### src/rtl/cw_tone_analyzer_if.sv
// Sample-in / result-out bundle for the CW tone analyzer.
// The slave view is the analyzer; the master view is the sample source and result consumer.
interface cw_tone_analyzer_if #(
  parameter int DATA_WIDTH   = 32,
  parameter int PERIOD_WIDTH = 24
);
  logic                           io_in_valid;
  logic signed [DATA_WIDTH-1:0]   io_in_value;
  logic                           io_out_valid;
  logic                           io_out_ready;
  logic        [PERIOD_WIDTH-1:0] io_out_period;
  logic signed [DATA_WIDTH-1:0]   io_out_peak;
  logic signed [DATA_WIDTH-1:0]   io_out_trough;
  logic                           io_locked;
  logic                           io_overrun;

  modport master (
    output io_in_valid, io_in_value, io_out_ready,
    input  io_out_valid, io_out_period, io_out_peak, io_out_trough,
    input  io_locked, io_overrun
  );

  modport slave (
    input  io_in_valid, io_in_value, io_out_ready,
    output io_out_valid, io_out_period, io_out_peak, io_out_trough,
    output io_locked, io_overrun
  );
endinterface

### src/rtl/cw_tone_analyzer.sv
// Measures period, peak and trough of a signed tone between rising crossings with hysteresis,
// rejects short glitch periods, and hands each result out through a one-entry valid/ready register.
module cw_tone_analyzer #(
  parameter int          DATA_WIDTH   = 32,
  parameter int          PERIOD_WIDTH = 24,
  parameter int unsigned HYST         = 0,
  parameter int unsigned MIN_PERIOD   = 4
) (
  input  logic              clock,
  input  logic              reset,
  cw_tone_analyzer_if.slave tone
);

  localparam logic [1:0] SEARCH  = 2'd0;
  localparam logic [1:0] ARMED0  = 2'd1;
  localparam logic [1:0] MEASURE = 2'd2;

  localparam logic [PERIOD_WIDTH-1:0]      COUNT_MAX = {PERIOD_WIDTH{1'b1}};
  localparam logic [PERIOD_WIDTH-1:0]      COUNT_ONE = PERIOD_WIDTH'(1);
  localparam logic [PERIOD_WIDTH-1:0]      MIN_COUNT = PERIOD_WIDTH'(MIN_PERIOD);
  localparam logic signed [DATA_WIDTH-1:0] HYST_POS  = DATA_WIDTH'(HYST);
  localparam logic signed [DATA_WIDTH-1:0] HYST_NEG  = -HYST_POS;

  function automatic logic signed [DATA_WIDTH-1:0] smax(
    input logic signed [DATA_WIDTH-1:0] a,
    input logic signed [DATA_WIDTH-1:0] b
  );
    return (a > b) ? a : b;
  endfunction

  function automatic logic signed [DATA_WIDTH-1:0] smin(
    input logic signed [DATA_WIDTH-1:0] a,
    input logic signed [DATA_WIDTH-1:0] b
  );
    return (a < b) ? a : b;
  endfunction

  logic [1:0]                     state_r,  state_nxt_s;
  logic [PERIOD_WIDTH-1:0]        count_r,  count_nxt_s, count_inc_s;
  logic signed [DATA_WIDTH-1:0]   max_r,    max_nxt_s;
  logic signed [DATA_WIDTH-1:0]   min_r,    min_nxt_s;
  logic                           armed_r,  armed_nxt_s;
  logic signed [DATA_WIDTH-1:0]   sample_s;
  logic                           is_low_s, is_cross_s;
  logic                           emit_s,   unlock_s, load_s, drop_s;

  logic                           out_valid_r;
  logic [PERIOD_WIDTH-1:0]        out_period_r;
  logic signed [DATA_WIDTH-1:0]   out_peak_r;
  logic signed [DATA_WIDTH-1:0]   out_trough_r;
  logic                           locked_r;
  logic                           overrun_r;

  assign sample_s   = tone.io_in_value;
  assign is_low_s   = (sample_s < HYST_NEG);
  assign is_cross_s = (sample_s >= HYST_POS);

  // Crossing detection and per-period accumulation; only valid samples advance state.
  always_comb begin
    state_nxt_s = state_r;
    count_nxt_s = count_r;
    max_nxt_s   = max_r;
    min_nxt_s   = min_r;
    armed_nxt_s = armed_r;
    emit_s      = 1'b0;
    unlock_s    = 1'b0;
    count_inc_s = (count_r == COUNT_MAX) ? COUNT_MAX : (count_r + COUNT_ONE);
    if (tone.io_in_valid) begin
      case (state_r)
        SEARCH: begin
          if (is_low_s) begin
            state_nxt_s = ARMED0;
          end else begin
            state_nxt_s = SEARCH;
          end
        end
        ARMED0: begin
          if (is_cross_s) begin
            state_nxt_s = MEASURE;
            count_nxt_s = COUNT_ONE;
            max_nxt_s   = sample_s;
            min_nxt_s   = sample_s;
            armed_nxt_s = 1'b0;
          end else begin
            state_nxt_s = ARMED0;
          end
        end
        MEASURE: begin
          if (is_cross_s && armed_r) begin
            // count_r still excludes the crossing sample, so it is the completed period
            if (count_r >= MIN_COUNT) begin
              emit_s = 1'b1;
            end else begin
              unlock_s = 1'b1;
            end
            state_nxt_s = MEASURE;
            count_nxt_s = COUNT_ONE;
            max_nxt_s   = sample_s;
            min_nxt_s   = sample_s;
            armed_nxt_s = 1'b0;
          end else begin
            count_nxt_s = count_inc_s;
            max_nxt_s   = smax(max_r, sample_s);
            min_nxt_s   = smin(min_r, sample_s);
            armed_nxt_s = armed_r | is_low_s;
            if (count_inc_s == COUNT_MAX) begin
              state_nxt_s = SEARCH;
              unlock_s    = 1'b1;
            end else begin
              state_nxt_s = MEASURE;
            end
          end
        end
        default: begin
          state_nxt_s = SEARCH;
        end
      endcase
    end else begin
      state_nxt_s = state_r;
    end
  end

  // Result register acceptance: load when empty or draining this cycle, otherwise drop.
  always_comb begin
    load_s = 1'b0;
    drop_s = 1'b0;
    if (emit_s) begin
      if (!out_valid_r || tone.io_out_ready) begin
        load_s = 1'b1;
      end else begin
        drop_s = 1'b1;
      end
    end else begin
      load_s = 1'b0;
    end
  end

  // Measurement state registers.
  always_ff @(posedge clock) begin
    if (reset) begin
      state_r <= SEARCH;
      count_r <= {PERIOD_WIDTH{1'b0}};
      max_r   <= {DATA_WIDTH{1'b0}};
      min_r   <= {DATA_WIDTH{1'b0}};
      armed_r <= 1'b0;
    end else begin
      state_r <= state_nxt_s;
      count_r <= count_nxt_s;
      max_r   <= max_nxt_s;
      min_r   <= min_nxt_s;
      armed_r <= armed_nxt_s;
    end
  end

  // Result register, lock indicator and sticky overrun flag.
  always_ff @(posedge clock) begin
    if (reset) begin
      out_valid_r  <= 1'b0;
      out_period_r <= {PERIOD_WIDTH{1'b0}};
      out_peak_r   <= {DATA_WIDTH{1'b0}};
      out_trough_r <= {DATA_WIDTH{1'b0}};
      locked_r     <= 1'b0;
      overrun_r    <= 1'b0;
    end else begin
      if (load_s) begin
        out_valid_r  <= 1'b1;
        out_period_r <= count_r;
        out_peak_r   <= max_r;
        out_trough_r <= min_r;
      end else if (out_valid_r && tone.io_out_ready) begin
        out_valid_r <= 1'b0;
      end
      if (drop_s) begin
        overrun_r <= 1'b1;
      end
      if (emit_s) begin
        locked_r <= 1'b1;
      end else if (unlock_s) begin
        locked_r <= 1'b0;
      end
    end
  end

  assign tone.io_out_valid  = out_valid_r;
  assign tone.io_out_period = out_period_r;
  assign tone.io_out_peak   = out_peak_r;
  assign tone.io_out_trough = out_trough_r;
  assign tone.io_locked     = locked_r;
  assign tone.io_overrun    = overrun_r;

endmodule

### src/flat_wrapper.sv
// flat-port wrapper written by rule: the top's interface ports become plain ports
module cw_tone_analyzer_flat 
#(
  parameter int          DATA_WIDTH   = 32,
  parameter int          PERIOD_WIDTH = 24,
  parameter int unsigned HYST         = 0,
  parameter int unsigned MIN_PERIOD   = 4
)
  (clock, reset, tone_io_in_valid, tone_io_in_value, tone_io_out_ready, tone_io_out_valid, tone_io_out_period, tone_io_out_peak, tone_io_out_trough, tone_io_locked, tone_io_overrun);
  cw_tone_analyzer_if #(.DATA_WIDTH(DATA_WIDTH), .PERIOD_WIDTH(PERIOD_WIDTH)) tone_i ();
  input  logic clock;
  input  logic reset;
  input wire logic [$bits(tone_i.io_in_valid)-1:0] tone_io_in_valid;
  input wire logic [$bits(tone_i.io_in_value)-1:0] tone_io_in_value;
  input wire logic [$bits(tone_i.io_out_ready)-1:0] tone_io_out_ready;
  output wire logic [$bits(tone_i.io_out_valid)-1:0] tone_io_out_valid;
  output wire logic [$bits(tone_i.io_out_period)-1:0] tone_io_out_period;
  output wire logic [$bits(tone_i.io_out_peak)-1:0] tone_io_out_peak;
  output wire logic [$bits(tone_i.io_out_trough)-1:0] tone_io_out_trough;
  output wire logic [$bits(tone_i.io_locked)-1:0] tone_io_locked;
  output wire logic [$bits(tone_i.io_overrun)-1:0] tone_io_overrun;
  assign tone_i.io_in_valid = tone_io_in_valid;
  assign tone_i.io_in_value = tone_io_in_value;
  assign tone_i.io_out_ready = tone_io_out_ready;
  assign tone_io_out_valid = tone_i.io_out_valid;
  assign tone_io_out_period = tone_i.io_out_period;
  assign tone_io_out_peak = tone_i.io_out_peak;
  assign tone_io_out_trough = tone_i.io_out_trough;
  assign tone_io_locked = tone_i.io_locked;
  assign tone_io_overrun = tone_i.io_overrun;
  cw_tone_analyzer #(.DATA_WIDTH(DATA_WIDTH), .PERIOD_WIDTH(PERIOD_WIDTH), .HYST(HYST), .MIN_PERIOD(MIN_PERIOD)) u_core (.clock(clock), .reset(reset), .tone(tone_i));
endmodule
### config.mk
export PLATFORM = ihp-sg13g2
export DESIGN_NAME = cw_tone_analyzer_flat
export DESIGN_NICKNAME = d
export VERILOG_FILES = /design/src/rtl/cw_tone_analyzer_if.sv /design/src/rtl/cw_tone_analyzer.sv /design/src/flat_wrapper.sv
export SDC_FILE = /design/constraint.sdc
export NUM_CORES = 1
export LEC_CHECK = 0
export ABC_AREA = 1
export BUFFER_PORTS_ARGS = -buffer_cell sg13g2_buf_2
export CORE_ASPECT_RATIO = 1.4
export CORE_MARGIN = 20
export CORE_UTILIZATION = 55
export CTS_CLUSTER_SIZE = 7
export DETAILED_ROUTE_END_ITERATION = 16
export GPL_TIMING_DRIVEN = 1
export HOLD_SLACK_MARGIN = 0.12
export PLACE_DENSITY = 0.87
export SYNTH_ARGS = -nofsm -noshare
export SYNTH_HDL_FRONTEND = slang
export SYNTH_SLANG_ARGS = --single-unit
export TNS_END_PERCENT = 100
### constraint.sdc
create_clock -name clock -period 4.35 [get_ports clock]
set_input_delay 0.6525 -clock clock [delete_from_list [all_inputs] [get_ports clock]]
set_output_delay 0.6525 -clock clock [all_outputs]
set_load 0.01 [all_outputs]
### Word-level counts from Yosys, hierarchy flattened

Index checks and enable logic that the tools add are counted.

| storage, ports and cells | value |
|---|---|
| output and inout port bits | 91 |
| register bits | 182 |
| input bits | 36 |

| cells by class | value |
|---|---|
| reduce and logical (&&, ||, !) cells | 11 |
| $add $sub $neg | 1 |
| bitwise gates (word level) | 1 |
| order comparisons | 5 |
| equal/unequal tests | 7 |
| multiplexer cells | 36 |

Operator list:

| operator | count |
|---|---|
| 32-bit 2-to-1 mux | 5 |
| 32-bit case mux with 2 select lines | 2 |
| 24-bit 2-to-1 mux | 3 |
| 24-bit equality test (second input constant) | 2 |
| 24-bit case mux with 2 select lines | 1 |
| 32-bit by 1-bit greater-or-equal comparator with 1-bit output (second input constant) | 1 |
| 32-bit greater-than comparator | 1 |
| 32-bit by 1-bit less-than comparator with 1-bit output (second input constant) | 1 |
| 32-bit less-than comparator | 1 |
| 24-bit by 1-bit adder with 24-bit output (second input constant) | 1 |
| 24-bit by 3-bit greater-or-equal comparator with 1-bit output (second input constant) | 1 |
| 1-bit 2-to-1 mux | 20 |
| 4-bit AND reduction | 2 |
| 2-bit 2-to-1 mux | 3 |
| 3-bit by 2-bit inequality test with 1-bit output (second input constant) | 2 |
| 2-bit case mux with 3 select lines | 1 |
| 2-bit nonzero test | 3 |
| 3-bit AND reduction | 1 |
| 2-bit by 1-bit equality test with 1-bit output (second input constant) | 1 |
| 2-bit equality test (second input constant) | 1 |
| 1-bit logical AND | 2 |
| 2-bit logical NOT | 1 |
| 2-bit by 1-bit inequality test with 1-bit output (second input constant) | 1 |
| 1-bit case mux with 2 select lines | 1 |
| other kinds (3) | 3 |

### Depth between registers and ports, before layout

Gate-level depths: netlist (run 1).

| depth | value |
|---|---|
| depth in word-level cells | 9 |
| depth in mapped cells | 23 |
| depth with buffers taken out | 21 |

### Worst setup path after synthesis (run 1)

OpenSTA, ideal clock, no wires.

| timing | value |
|---|---|
| path kind | register to register |
| start | register u_core.count_r[2] |
| end | register u_core.locked_r (netlist: u_core.tone.io_locked) |
| data arrival time | 2.053 ns |
| data required time | 4.224 ns |
| setup slack | 2.171 ns |
| clock period less this slack | 2.179 ns |
| path buffers | 3 |
| cell stages (with the launch flop) | 21 |
| cell sequence | dfrbpq_1 > buf_8 > inv_2 > nor3_2 > nand4_1 > buf_4 > nor3_2 > nand3_1 > nor3_2 > nand3_1 > nor3_2 > nand3_1 > nor3_2 > buf_8 > a21oi_1 > nor2_2 > nand2_2 > nor2_2 > nand3_1 > nand2_1 > a21oi_2 |

| on the way | value |
|---|---|
| longest elaborated chain between the ends | 8 |

RTL lines:

| item | line | RTL |
|---|---|---|
| from (decl) | cw_tone_analyzer.sv:39 | `logic [PERIOD_WIDTH-1:0] count_r, count_nxt_s, count_inc_s;` |
| from (signal assigned) | cw_tone_analyzer.sv:142 | `count_r <= {PERIOD_WIDTH{1'b0}};` |
| from (signal assigned) | cw_tone_analyzer.sv:148 | `count_r <= count_nxt_s;` |
| 24-bit by 1-bit adder with 24-bit output or 24-bit equality test (tied branches) | cw_tone_analyzer.sv:67 | `count_inc_s = (count_r == COUNT_MAX) ? COUNT_MAX : (count_r + COUNT_ONE);` |
| 24-bit 2-to-1 mux | cw_tone_analyzer.sv:67 |  |
| 24-bit equality test | cw_tone_analyzer.sv:106 | `if (count_inc_s == COUNT_MAX) begin` |
| 1-bit 2-to-1 mux | cw_tone_analyzer.sv:106 |  |
| 1-bit 2-to-1 mux | cw_tone_analyzer.sv:89 | `if (is_cross_s && armed_r) begin` |
| 1-bit 2-to-1 mux | cw_tone_analyzer.sv:69 | `case (state_r)` |
| 1-bit 2-to-1 mux | cw_tone_analyzer.sv:68 | `if (tone.io_in_valid) begin` |
| 2-bit nonzero test (no source line) | - |  |
| to (signal assigned) | cw_tone_analyzer.sv:162 | `locked_r <= 1'b0;` |
| to (signal assigned) | cw_tone_analyzer.sv:177 | `locked_r <= 1'b1;` |
| to (signal assigned) | cw_tone_analyzer.sv:179 | `locked_r <= 1'b0;` |
| to (decl) | cw_tone_analyzer.sv:51 | `logic locked_r;` |

Several ways; a longest one is shown, not always the timed one.
A chain may end at the register's enable or synchronous reset.

### Worst setup path after layout (run 1)

| timing | value |
|---|---|
| start | register u_core.count_r[1] |
| end | register u_core.locked_r (netlist: u_core.tone.io_locked) |

Same word-level chain as after synthesis.

==> results of run 1 <==
## final timing paths
check	from	endpoint	slack, ns
worst min-delay path	u_core.tone.io_out_trough[13]	u_core.tone.io_out_trough[13]	0.28
worst max-delay path	u_core.count_r[1]	u_core.tone.io_locked	1.38
worst max register to register	u_core.count_r[1]	u_core.tone.io_locked	1.38
worst min register to register	u_core.tone.io_out_trough[13]	u_core.tone.io_out_trough[13]	0.28
## worst max-delay path: cells and delay by family (launching register included)
kind	cells	cell delay [ns]
AND/OR/NAND/NOR	15	2.26
flip-flops	1	0.23
buffers and inverters	1	0.21
AO/OA/AOI/OAI	2	0.12
## logic make-up after synthesis
kind of cell | Yosys count | share of synthesized area [%]
AND/OR/NAND/NOR | 384 | 18.1
AO/OA/AOI/OAI | 358 | 19.4
buffers and inverters | 263 | 9.33
flip-flops | 182 | 51.7
XOR/XNOR | 17 | 1.43
other | 1 | 0.0421
## stage by stage
stage               util, %  total power, W  setup slack (ns)  std cells
floorplan                 -         0.00243              2.17       1386
global placement       64.8         0.00248              1.43       1524
detailed placement     64.8         0.00249              1.27       1524
CTS                    69.9         0.00411              1.42       1583
global route           69.9         0.00421              1.08       1583
finish                 69.9         0.00410              1.38       1583
## layout make-up
class                      count  area (um^2)  area share, %
clock inverter                10         54.4          0.255
sequential                   182         8920           41.8
clock buffer                  49         1500           7.06
tie                          182         1320           6.20
inverter                     189         1030           4.84
multi-input combinational    759         6720           31.5
timing repair buffer         212         1770           8.31
## per-layer routing
metal | vias to the layer above | part of all wire [%] | routed length [um] | GRT usage [%]
Metal1 | 4631 | - | - | -
Metal3 | 367 | 38 | 13200 | 13.0
Metal5 | - | 0.0028 | 1 | 0
Metal2 | 3923 | 55 | 19500 | 28.5
Metal4 | 2 | 7.0 | 2480 | 0.360
## sequential cells by signal, indices dropped and copies added, names as in the netlist
register and count:
u_core.state_r 2, u_core.tone.io_out_peak 32, u_core.tone.io_locked 1, u_core.tone.io_out_period 24, u_core.max_r 32, u_core.tone.io_out_trough 32, u_core.tone.io_out_valid 1, u_core.min_r 32
u_core.armed_r 1, u_core.tone.io_overrun 1, u_core.count_r 24
## cell usage in the layout (no fill, tap or decap), types with 11 or more instances in the layout
| cell type | instances |
|---|---|
| sg13g2_inv_1 | 198 |
| sg13g2_dfrbpq_1 | 182 |
| sg13g2_tiehi | 182 |
| sg13g2_a21oi_1 | 169 |
| sg13g2_o21ai_1 | 153 |
| sg13g2_nand2_1 | 150 |
| sg13g2_buf_2 | 128 |
| sg13g2_nor2_1 | 121 |
| sg13g2_buf_1 | 84 |
| sg13g2_buf_8 | 33 |
| sg13g2_a22oi_1 | 25 |
| sg13g2_nand3_1 | 21 |
| sg13g2_nand2b_1 | 17 |
| sg13g2_buf_16 | 16 |
| sg13g2_nor2b_1 | 15 |
| sg13g2_nor3_1 | 14 |
| sg13g2_nor4_1 | 12 |
| sg13g2_xnor2_1 | 11 |
## power groups by stage
stage	sequential, W	clock (W)	combinational (W)
finish	0.00232	0.00163	0.000158
global placement	0.00233	0	0.000146
CTS	0.00232	0.00164	0.000153
floorplan	0.00233	0	0.000106
global route	0.00232	0.00171	0.000179
detailed placement	0.00234	0	0.000151
==> key figures, run 1 <==
Synth
  • Top cell type by total area after synthesis: sg13g2_dfrbpq_1
  • Mapped cell area: 17200 um^2
  • Yosys warns: 1
  • Post-Synthesis Cells: 1205
  • Most frequent cell after synthesis: sg13g2_inv_1
  • Biggest area contributors in the synthesized netlist: sg13g2_dfrbpq_1, sg13g2_a21oi_1, sg13g2_o21ai_1
  • Distinct cells, synth: 31
  • Dominant synthesized flop cell: sg13g2_dfrbpq_1
  • Avg Synthesized Cell Area: about 14 um^2
  • Top cell type's share of synthesized area: 51.7%
  • Most instantiated cells after synthesis: sg13g2_inv_1, sg13g2_dfrbpq_1, sg13g2_a21oi_1
  • Fraction of the yosys area taken by sequential cells: roughly half
  • Flops & latches, synth: 182

Global routing
  • Via count of the first global-routing pass: 8483
  • Maximum number of pins on one net before global-route repair: 17
  • Antenna violations before repair: 0
  • Remaining global-route overflow: 0
  • Global-route wire length before repair: 55300 um
  • Tot GR Track Use: 9.99%

STA
  • Setup-failing EPs final: 0
  • Setup_tns: 0 ns
  • Measured slew at the worst slew-check pin: approximately 0.32 ns
  • Unrepaired setup endpoints after global routing: false
  • Clk_skew: ~0.008 ns
  • Final Max Tran Viols: 0
  • Number of max-fanout violations in the final report: 1
  • Period Utilization, post-route: 68.3%
  • Remaining max-slew budget at the tightest pin: 87.1%
  • Final critical path time including I/O delays and setup: 2.97 ns
  • Achievable frequency: 337 MHz
  • Worst hold slack after final layout: between 0.2 and 0.3 ns
  • Final hold vios: 0

Detailed routing
  • Initial detailed-routing violation count: 645
  • Final Routed Wirelength: 35200 um
  • Number of search-and-repair iterations in the first detailed-routing pass: 4
  • Vias per cell: 5.64
  • DRC viols: 0
  • Average detailed-routed wire length per instance: about 22 um
  • Via count of the routed design: approximately 8900
  • Antenna-violating nets left: 0

Placement
  • Placed inst area: 19800 um^2
  • Number of input and output port buffers inserted: 126
  • HPWL after DPL: between 20000 and 30000 um
  • Final weighted congestion of routability-driven global placement: 0.510

Flow run
  • Max-cap violation count: 0

Clock network
  • Clock tree from TritonCTS: built
  • Level count of the clock H-tree: 5
  • Sink Count: ~180
  • PostCTS Resize Cnt: 0
  • Maximum buffer depth of the clock tree: 3
  • Clock slew at the register clock pins of the worst setup and hold paths: 0.03 ns
  • Library cell used as clock root buffer: sg13g2_buf_8
  • Number of clock buffers inserted by TritonCTS: 49
  • Post-CTS Repair Setup Buffers: 0
  • Insertion delay of the later-clocked pin in the worst-skew pair: 0.37 ns
  • Cts-stage hold buffer count: 0

Final layout
  • Area delta synth->final: 23.6%
  • Design Area, Final: 21300 um^2
  • Final Net Count: 1611
  • Share of post-route cells with drive strength above 1: 12.4%
  • Count of inserted antenna diode cells: 0
  • Number of filler cells placed in the layout: around 1500

Worst setup path
  • CP peak stage delay: 0.29 ns
  • Arrival time at the worst endpoint: 3.22 ns
  • Worst-path fanout max: 8
  • Critical path class: register to register
  • Crit-path cells: nand2_2, nor3_2, nand4_1, nor3_2, nand3_1, nor3_2, nand3_1, nor3_2, nand3_1, nor3_2, buf_1, a21oi_1, nor2_1, nand2_1, nor2_2, nand3_1, nand2_1, a21oi_2
  • Most frequent cell on the critical path: sg13g2_nor3_2
  • Path depth of the worst reg2reg path: 18
  • Worst path required time: between 4 and 5 ns
  • Critical Path Sink Type: register
  • Crit path max-delay cell type: sg13g2_nand4_1
  • Kind of start point of the critical path: register

Power and ir drop
  • Total net switching power: between 0.0006 and 0.0007 W
  • Internal Pwr Total: around 0.0034 W
  • Worst ir drop on vdd: 5.38 mV
  • Part of the power in registers: 56.5%
  • Combinational cell fraction of total power: 3.9%
  • PD cells: 192 nW/um^2
  • Clock share of power: between 30% and 40%
  • Standby leakage power: 687 nW
  • Share of total power consumed by net switching: 15.9%

Die
  • Standard-cell row count: 54
  • TAP cells: 0
  • Total die area: about 47000 um^2
  • Vertical die dimension: 250 um
  • Initial Util: between 50% and 60%
  • Boundary pin count: about 130
  • Die width: 190 um
  • Placeable core region: approximately 30000 um^2

Run status
  • Run status: finished, violations left
  • Violated checks: fanout limit

Hold path
  • Count of cells along the worst hold path: 2
  • Hold Path Class: register to register
Power figures use the tool's default switching activity.
==> inputs of run 2 (changes only) <==
- ABC_AREA: 1 -> 0
- CORE_UTILIZATION: 55 -> 53
- clock period: 4.35 -> 2.69 ns (I/O delays scaled with it)
==> key figures, run 2 <==
Die
  • Total die area: 50300 um^2 (+6.2%)
  • Boundary pin count: 127 (unchanged)
  • Vertical die dimension: 257 um (+3.1%)
  • Initial Util: 54.5% (-2.1 points)
  • Die width: 195 um (+2.9%)
  • Placeable core region: 32800 um^2 (+7.7%)
  • Standard-cell row count: 56 (+3.7%)
  • TAP cells: 0 (unchanged)

Placement
  • Pre-CTS WS: 0.360 ns (-0.910 ns)
  • HPWL after DPL: 28800 um (+3.7%)
  • Final weighted congestion of routability-driven global placement: 0.548 (+7.5%)
  • Number of input and output port buffers inserted: 126 (unchanged)

STA
  • Period Utilization, post-route: 77.4% (+9.1 points)
  • Remaining max-slew budget at the tightest pin: 75.8% (-11 points)
  • Setup slack of the critical path after layout: 0.608 ns (-0.772 ns)
  • Final hold vios: 0 (unchanged)
  • Achievable frequency: 480 MHz (+43%)
  • Number of max-fanout violations in the final report: 1 (unchanged)
  • Measured slew at the worst slew-check pin: 0.607 ns (+0.284 ns)
  • Final critical path time including I/O delays and setup: 2.08 ns (-0.888 ns)
  • Setup-failing EPs final: 0 (unchanged)
  • Setup_tns: 0 ns (unchanged)
  • Clk_skew: 0.00555 ns (-0.00237 ns)
  • Unrepaired setup endpoints after global routing: false
  • Final Max Tran Viols: 0 (unchanged)

Worst setup path
  • Launching instance or port of the critical path: u_core.max_r[13]
  • Worst-path fanout max: 8 (unchanged)
  • Crit path max-delay cell type: sg13g2_dfrbpq_1
  • Arrival time at the worst endpoint: 2.33 ns (-0.89 ns)
  • Crit-path cells: xnor2_1, nand4_1, nor4_2, nand4_1, o21ai_1, o21ai_1, a21oi_1, buf_1, buf_2, buf_1, nand2b_1, a21oi_1
  • Kind of start point of the critical path: register
  • CP peak stage delay: 0.24 ns (-0.05 ns)
  • Worst path required time: 2.94 ns (-1.66 ns)
  • R2R Path Start: u_core.max_r[13]
  • Critical path class: register to register
  • Critical Path Sink Type: register
  • Family with the most delay on the worst path: simple AND/OR/NAND/NOR gates
  • Worst path bufs/invs: 3 (+2)

Power and ir drop
  • Worst ir drop on vdd: 6.52 mV (+21%)
  • Share of total power consumed by net switching: 16.0% (+0.078 points)
  • Internal Pwr Total: 0.00559 W (+62%)
  • Total net switching power: 0.00107 W (+63%)
  • Standby leakage power: 816 nW (+19%)
  • Clock share of power: 39.7% (about the same)
  • PD cells: 308 nW/um^2 (+60%)
  • Part of the power in registers: 56.1% (-0.4 points)
  • Combinational cell fraction of total power: 4.2% (+0.3 points)

Final layout
  • Share of post-route cells with drive strength above 1: 12.7% (+0.35 points)
  • Final Net Count: 1560 (-3.2%)
  • Commonest non-fill, non-tap cell in the layout: sg13g2_nand2_1
  • Most used cells in the layout excluding fill and tap cells: sg13g2_nand2_1, sg13g2_a21oi_1, sg13g2_dfrbpq_1, sg13g2_tiehi, sg13g2_buf_2
  • Number of filler cells placed in the layout: 1639 (+11%)
  • Area delta synth->final: 20.7%
  • Count of inserted antenna diode cells: 0 (unchanged)

Hold path
  • Source of the worst hold timing path: reset
  • Hold Path Class: primary input to register

Run status
  • Run status: finished, violations left
  • Violated checks: fanout limit

Synth
  • Dominant synthesized flop cell: sg13g2_dfrbpq_1
  • Distinct cells, synth: 34 (+9.7%)
  • Top cell type's share of synthesized area: 49.8% (-1.8 points)
  • Mapped cell area: 17900 um^2 (+3.7%)
  • Flops & latches, synth: 182 (unchanged)
  • Avg Synthesized Cell Area: 15.2 um^2 (+6.5%)
  • Fraction of the yosys area taken by sequential cells: 49.8% (-1.8 points)
  • Most instantiated cells after synthesis: sg13g2_nand2_1, sg13g2_a21oi_1, sg13g2_dfrbpq_1
  • Yosys warns: 1 (unchanged)
  • Top cell type by total area after synthesis: sg13g2_dfrbpq_1
  • Biggest area contributors in the synthesized netlist: sg13g2_dfrbpq_1, sg13g2_nand2_1, sg13g2_a21oi_1
  • Post-Synthesis Cells: 1173 (-2.7%)
  • Most frequent cell after synthesis: sg13g2_nand2_1

Detailed routing
  • Metal2 WL: 20300 um (+4.3%)
  • Number of search-and-repair iterations in the first detailed-routing pass: 4 (unchanged)
  • Final Routed Wirelength: 36900 um (+4.8%)
  • Initial detailed-routing violation count: 574 (-11%)
  • Antenna-violating nets left: 0 (unchanged)
  • Vias per cell: 5.85 (+3.8%)
  • DRC viols: 0 (unchanged)
  • Average detailed-routed wire length per instance: 24.1 um (+8.3%)
  • Wire length on Metal3: 14100 um (+6.7%)
  • WL Metal4: 2420 um (-2.5%)
  • Via count of the routed design: 8960 (+0.41%)

Clock network
  • Sink Count: 182 (unchanged)
  • Library cell used as clock root buffer: sg13g2_buf_8
  • PostCTS Resize Cnt: 0 (unchanged)
  • Level count of the clock H-tree: 5 (unchanged)
  • Clock slew at the register clock pins of the worst setup and hold paths: 0.03 ns (about the same)
  • Cts-stage hold buffer count: 0 (unchanged)
  • Clock tree from TritonCTS: built
  • Number of clock buffers inserted by TritonCTS: 49 (unchanged)
  • Maximum buffer depth of the clock tree: 3 (unchanged)
  • Insertion delay of the later-clocked pin in the worst-skew pair: 0.37 ns (about the same)
  • Post-CTS Repair Setup Buffers: 0 (unchanged)

Flow run
  • Max-cap violation count: 0 (unchanged)

Global routing
  • Maximum number of pins on one net before global-route repair: 17 (unchanged)
  • Global-route wire length before repair: 57700 um (+4.5%)
  • Tot GR Track Use: 9.81% (-0.18 points)
  • Antenna violations before repair: 0 (unchanged)
  • Via count of the first global-routing pass: 8638 (+1.8%)
  • Remaining global-route overflow: 0 (unchanged)
==> run 2: cell count changes after synthesis, moves of 14 or more <==
cell and change:
sg13g2_nor2_1 -85, sg13g2_a22oi_1 -18, sg13g2_nand4_1 +17, sg13g2_o21ai_1 -123, sg13g2_nand2_1 +106, sg13g2_nand2b_1 +96
sg13g2_xnor2_1 +15, sg13g2_buf_8 +14, sg13g2_buf_2 +20, sg13g2_inv_1 -150, sg13g2_nor2b_1 +15, sg13g2_a21oi_1 +27
==> run 2: cells by family after synthesis <==
group / Yosys count / synth area share, %
mux: 6 / 0.609
compound gates: 254 / 13.5
other cells: 1 / 0.0406
buf+inv: 144 / 7.29
xor+xnor: 30 / 2.43
simple gates: 556 / 26.2
flops: 182 / 49.8
==> run 2: worst paths after layout <==
check                                  to  slack, ns  depth (start not counted)
max                       u_core.max_r[5]       0.61                         12
min                    u_core.count_r[10]       0.23                          2
max reg2reg               u_core.max_r[5]       0.61                         12
min reg2reg  u_core.tone.io_out_period[9]       0.29                          2
==> run 2: layout make-up <==
cell class | instances | area (um^2) | area share, %
Inverter | 39 | 214 | 0.992
Tie cell | 182 | 1320 | 6.12
Timing Repair Buffer | 224 | 1910 | 8.86
Clock buffer | 49 | 1500 | 6.97
Sequential cell | 182 | 8920 | 41.3
Multi-Input combinational cell | 846 | 7660 | 35.5
Clock inverter | 10 | 54.4 | 0.252
==> run 2: metal layers <==
| metal | up-vias | global-route usage [%] | part of all wire [%] |
|---|---|---|---|
| Metal5 | - | 0 | 0.076 |
| Metal4 | 3 | 0.438 | 6.5 |
| Metal3 | 388 | 13.0 | 38 |
| Metal2 | 3991 | 27.6 | 55 |
| Metal1 | 4578 | - | - |
==> run 2: per-stage QoR <==
| stage | utilization (%) | power, W | std cells | area, um^2 | hold WS [ns] |
|---|---|---|---|---|---|
| 2_1_floorplan | - | 0.00397 | 1354 | 19200 | 0.283 |
| 3_3_place_gp | 61.0 | 0.00402 | 1473 | 20000 | 0.273 |
| 3_5_place_dp | 61.0 | 0.00403 | 1473 | 20000 | 0.290 |
| 4_1_cts | 65.8 | 0.00666 | 1532 | 21600 | 0.202 |
| 5_1_grt | 65.8 | 0.00682 | 1532 | 21600 | 0.216 |
| 6_report | 65.8 | 0.00666 | 1532 | 21600 | 0.232 |
==> run 2: power groups by stage <==
stage          clock (W)  sequential, W  combinational [W]
6_report         0.00265        0.00373           0.000280
4_1_cts          0.00266        0.00373           0.000272
5_1_grt          0.00278        0.00373           0.000312
3_5_place_dp           0        0.00376           0.000269
2_1_floorplan          0        0.00375           0.000216
3_3_place_gp           0        0.00376           0.000262
==> inputs of run 3 (changes only) <==
- clock period: 2.69 -> 1.85 ns (I/O delays scaled with it)
==> key figures, run 3 (same netlist as run 2, synthesis figures left out) <==
Run status
  • Violated checks: fanout limit
  • Run status: finished, violations left

Hold path
  • Count of cells along the worst hold path: 3 (+1)
  • Endpoint with the worst hold slack: u_core.min_r[15]
  • Source of the worst hold timing path: tone_io_in_value[15]
  • Hold Path Class: primary input to register

Global routing
  • Remaining global-route overflow: 0 (unchanged)
  • Via count of the first global-routing pass: 9164 (+6.1%)
  • Global-route wire length before repair: 60700 um (+5.1%)
  • Antenna violations before repair: 0 (unchanged)
  • Tot GR Track Use: 10.3% (+0.54 points)
  • Maximum number of pins on one net before global-route repair: 17 (unchanged)

Final layout
  • Multi-input logic area: 7710 um^2 (+0.71%)
  • Area occupied by registers: 8920 um^2 (about the same)
  • Commonest non-fill, non-tap cell in the layout: sg13g2_nand2_1
  • Util after Layout: 69.6% (+3.8 points)
  • Number of filler cells placed in the layout: 1581 (-3.5%)
  • Count of inserted antenna diode cells: 0 (unchanged)
  • Share of post-route cells with drive strength above 1: 14.6% (+1.9 points)
  • Number of standard cells in the final layout excluding fillers: 1642 (+7.2%)
  • Most used cells in the layout excluding fill and tap cells: sg13g2_nand2_1, sg13g2_a21oi_1, sg13g2_tiehi
  • Final Net Count: 1670 (+7.1%)
  • Area delta synth->final: 27.7%

Worst setup path
  • Capture instance of the worst register-to-register path: u_core.max_r[6]
  • CP peak stage delay: 0.37 ns (+0.13 ns)
  • Worst path bufs/invs: 5 (+2)
  • Path depth of the worst reg2reg path: 12 (unchanged)
  • R2r setup slk: 0.10 ns (-0.51 ns)
  • Arrival time at the worst endpoint: 2.07 ns (-0.26 ns)
  • R2R Path Start: u_core.max_r[30]
  • Crit-path cells: dlygate4sd3_1, buf_2, nor2b_2, nor4_2, buf_2, nand4_1, o21ai_1, nor3_1, a21oi_2, buf_4, buf_4, nand2b_1, a21oi_1
  • Worst path required time: 2.10 ns (-0.84 ns)
  • Worst-path fanout max: 8 (unchanged)
  • Crit path depth: 13 (+1)
  • Critical Path Sink Type: register
  • Critical path class: primary input to register
  • Kind of start point of the critical path: primary input
  • Family with the most delay on the worst path: buffers and inverters
  • Crit path max-delay cell type: sg13g2_dlygate4sd3_1

Clock network
  • Maximum buffer depth of the clock tree: 3 (unchanged)
  • Clock slew at the register clock pins of the worst setup and hold paths: 0.03 ns (about the same)
  • Library cell used as clock root buffer: sg13g2_buf_8
  • Clock tree from TritonCTS: built
  • Insertion delay of the later-clocked pin in the worst-skew pair: 0.38 ns (about the same)
  • Level count of the clock H-tree: 5 (unchanged)
  • Number of clock buffers inserted by TritonCTS: 49 (unchanged)
  • Sink Count: 182 (unchanged)

STA
  • Final Max Tran Viols: 0 (unchanged)
  • Achievable frequency: between 500 and 600 MHz
  • Clk_skew: 0.0149 ns (+0.00937 ns)
  • Remaining max-slew budget at the tightest pin: 86.9% (+11 points)
  • Setup_tns: 0 ns (unchanged)
  • Final critical path time including I/O delays and setup: 1.82 ns
  • Period Utilization, post-route: between 90 and 100%
  • Final hold vios: 0 (unchanged)
  • Unrepaired setup endpoints after global routing: true
  • Number of max-fanout violations in the final report: 1 (unchanged)
  • Setup-failing EPs final: 0 (unchanged)
  • Measured slew at the worst slew-check pin: 0.328 ns (-0.279 ns)
  • Setup slack of the critical path after layout: 0.0270 ns (-0.581 ns)

Die
  • Boundary pin count: 127 (unchanged)
  • Placeable core region: 32800 um^2 (unchanged)
  • Initial Util: 54.5% (unchanged)
  • Standard-cell row count: 56 (unchanged)
  • Vertical die dimension: 257 um (unchanged)
  • TAP cells: 0 (unchanged)
  • Total die area: 50300 um^2 (unchanged)
  • Die width: 195 um (unchanged)

Detailed routing
  • Number of search-and-repair iterations in the first detailed-routing pass: 5 (+1)
  • DRC viols: 0 (unchanged)
  • Via count of the routed design: 9298 (+3.8%)
  • Vias per cell: 5.66 (-3.2%)
  • Antenna-violating nets left: 0 (unchanged)
  • Average detailed-routed wire length per instance: 23.5 um (-2.4%)
  • Final Routed Wirelength: 38600 um (+4.6%)
  • Initial detailed-routing violation count: 676 (+18%)

Power and ir drop
  • PD cells: 428 nW/um^2 (+39%)
  • Standby leakage power: 758 nW (-7.1%)
  • Worst ir drop on vdd: 11.1 mV (+70%)
  • Post-layout total power: 0.00976 W (+47%)

Placement
  • HPWL after DPL: 30100 um (+4.3%)
  • Final weighted congestion of routability-driven global placement: 0.534 (-2.6%)
  • Placed insts: 1562 (+6.0%)
  • Pre-CTS WS: -0.103 ns (-0.463 ns)
  • Number of input and output port buffers inserted: 126 (unchanged)

Flow run
  • Max-cap violation count: 0 (unchanged)
[run 3: cell count changes in the layout (fill, tap and decap cells not counted), sizes merged]
cell / before / now
buf: 273 / 364
dlygate4sd3: 0 / 19
[run 3: timing repair]
item	CTS	global route
endpoints found under the hold margin	21	3
setup buffers	0	2
setup endpoints to repair	0	117
gates resized for setup	0	23
hold buffers	17	2
[run 3: worst max-delay path by stage]
stage	from	to	slack, ns
2_1_floorplan	tone_io_in_value[11]	u_core.max_r[3]	0.13
3_3_place_gp	tone_io_in_value[27]	u_core.min_r[23]	-0.06
5_1_grt	u_core.max_r[3]	u_core.max_r[31]	-0.03
4_1_cts	tone_io_in_value[5]	u_core.max_r[31]	0.01
6_report	tone_io_in_value[26]	u_core.max_r[6]	0.03
3_5_place_dp	tone_io_in_value[27]	u_core.min_r[25]	-0.10
[run 3: area by class of cell]
cell class / instances / share of cell area [%]
Clock inverter: 10 / 0.238
Inverter: 39 / 0.938
Multi-Input combinational cell: 846 / 33.8
Timing Repair Buffer: 334 / 13.6
Clock buffer: 49 / 6.59
Sequential cell: 182 / 39.1
Tie cell: 182 / 5.78
[run 3: report_power, final]
part	internal (W)	switching, W
logic	0.000217	0.000276
clock network	0.00258	0.00127
registers	0.00539	0.0000305
total	0.00819	0.00157
[run 3: tightest hold or removal path, delay by kind of cell]
family                 cells  cell delay (ns)
buffers and inverters      1             0.10
and+or+nand+nor            1             0.05
AOI/OAI and AO/OA          1             0.05
[run 3: routing by layer]
| layer | vias to the layer above | GRT usage [%] | wire length [um] |
|---|---|---|---|
| Metal2 | 4202 | 29.6 | 22200 |
| Metal5 | - | 0 | 0 |
| Metal1 | 4797 | - | - |
| Metal3 | 299 | 13.6 | 14400 |
| Metal4 | 0 | 0.277 | 2030 |
[run 3: per-stage QoR]
stage	instance area, um^2	hold slack [ns]
final	22800	0.145
after global routing	22800	0.121
after CTS	22700	0.120
after detailed placement	20900	0.283
after global placement	20900	0.273
after floorplan	19200	0.283
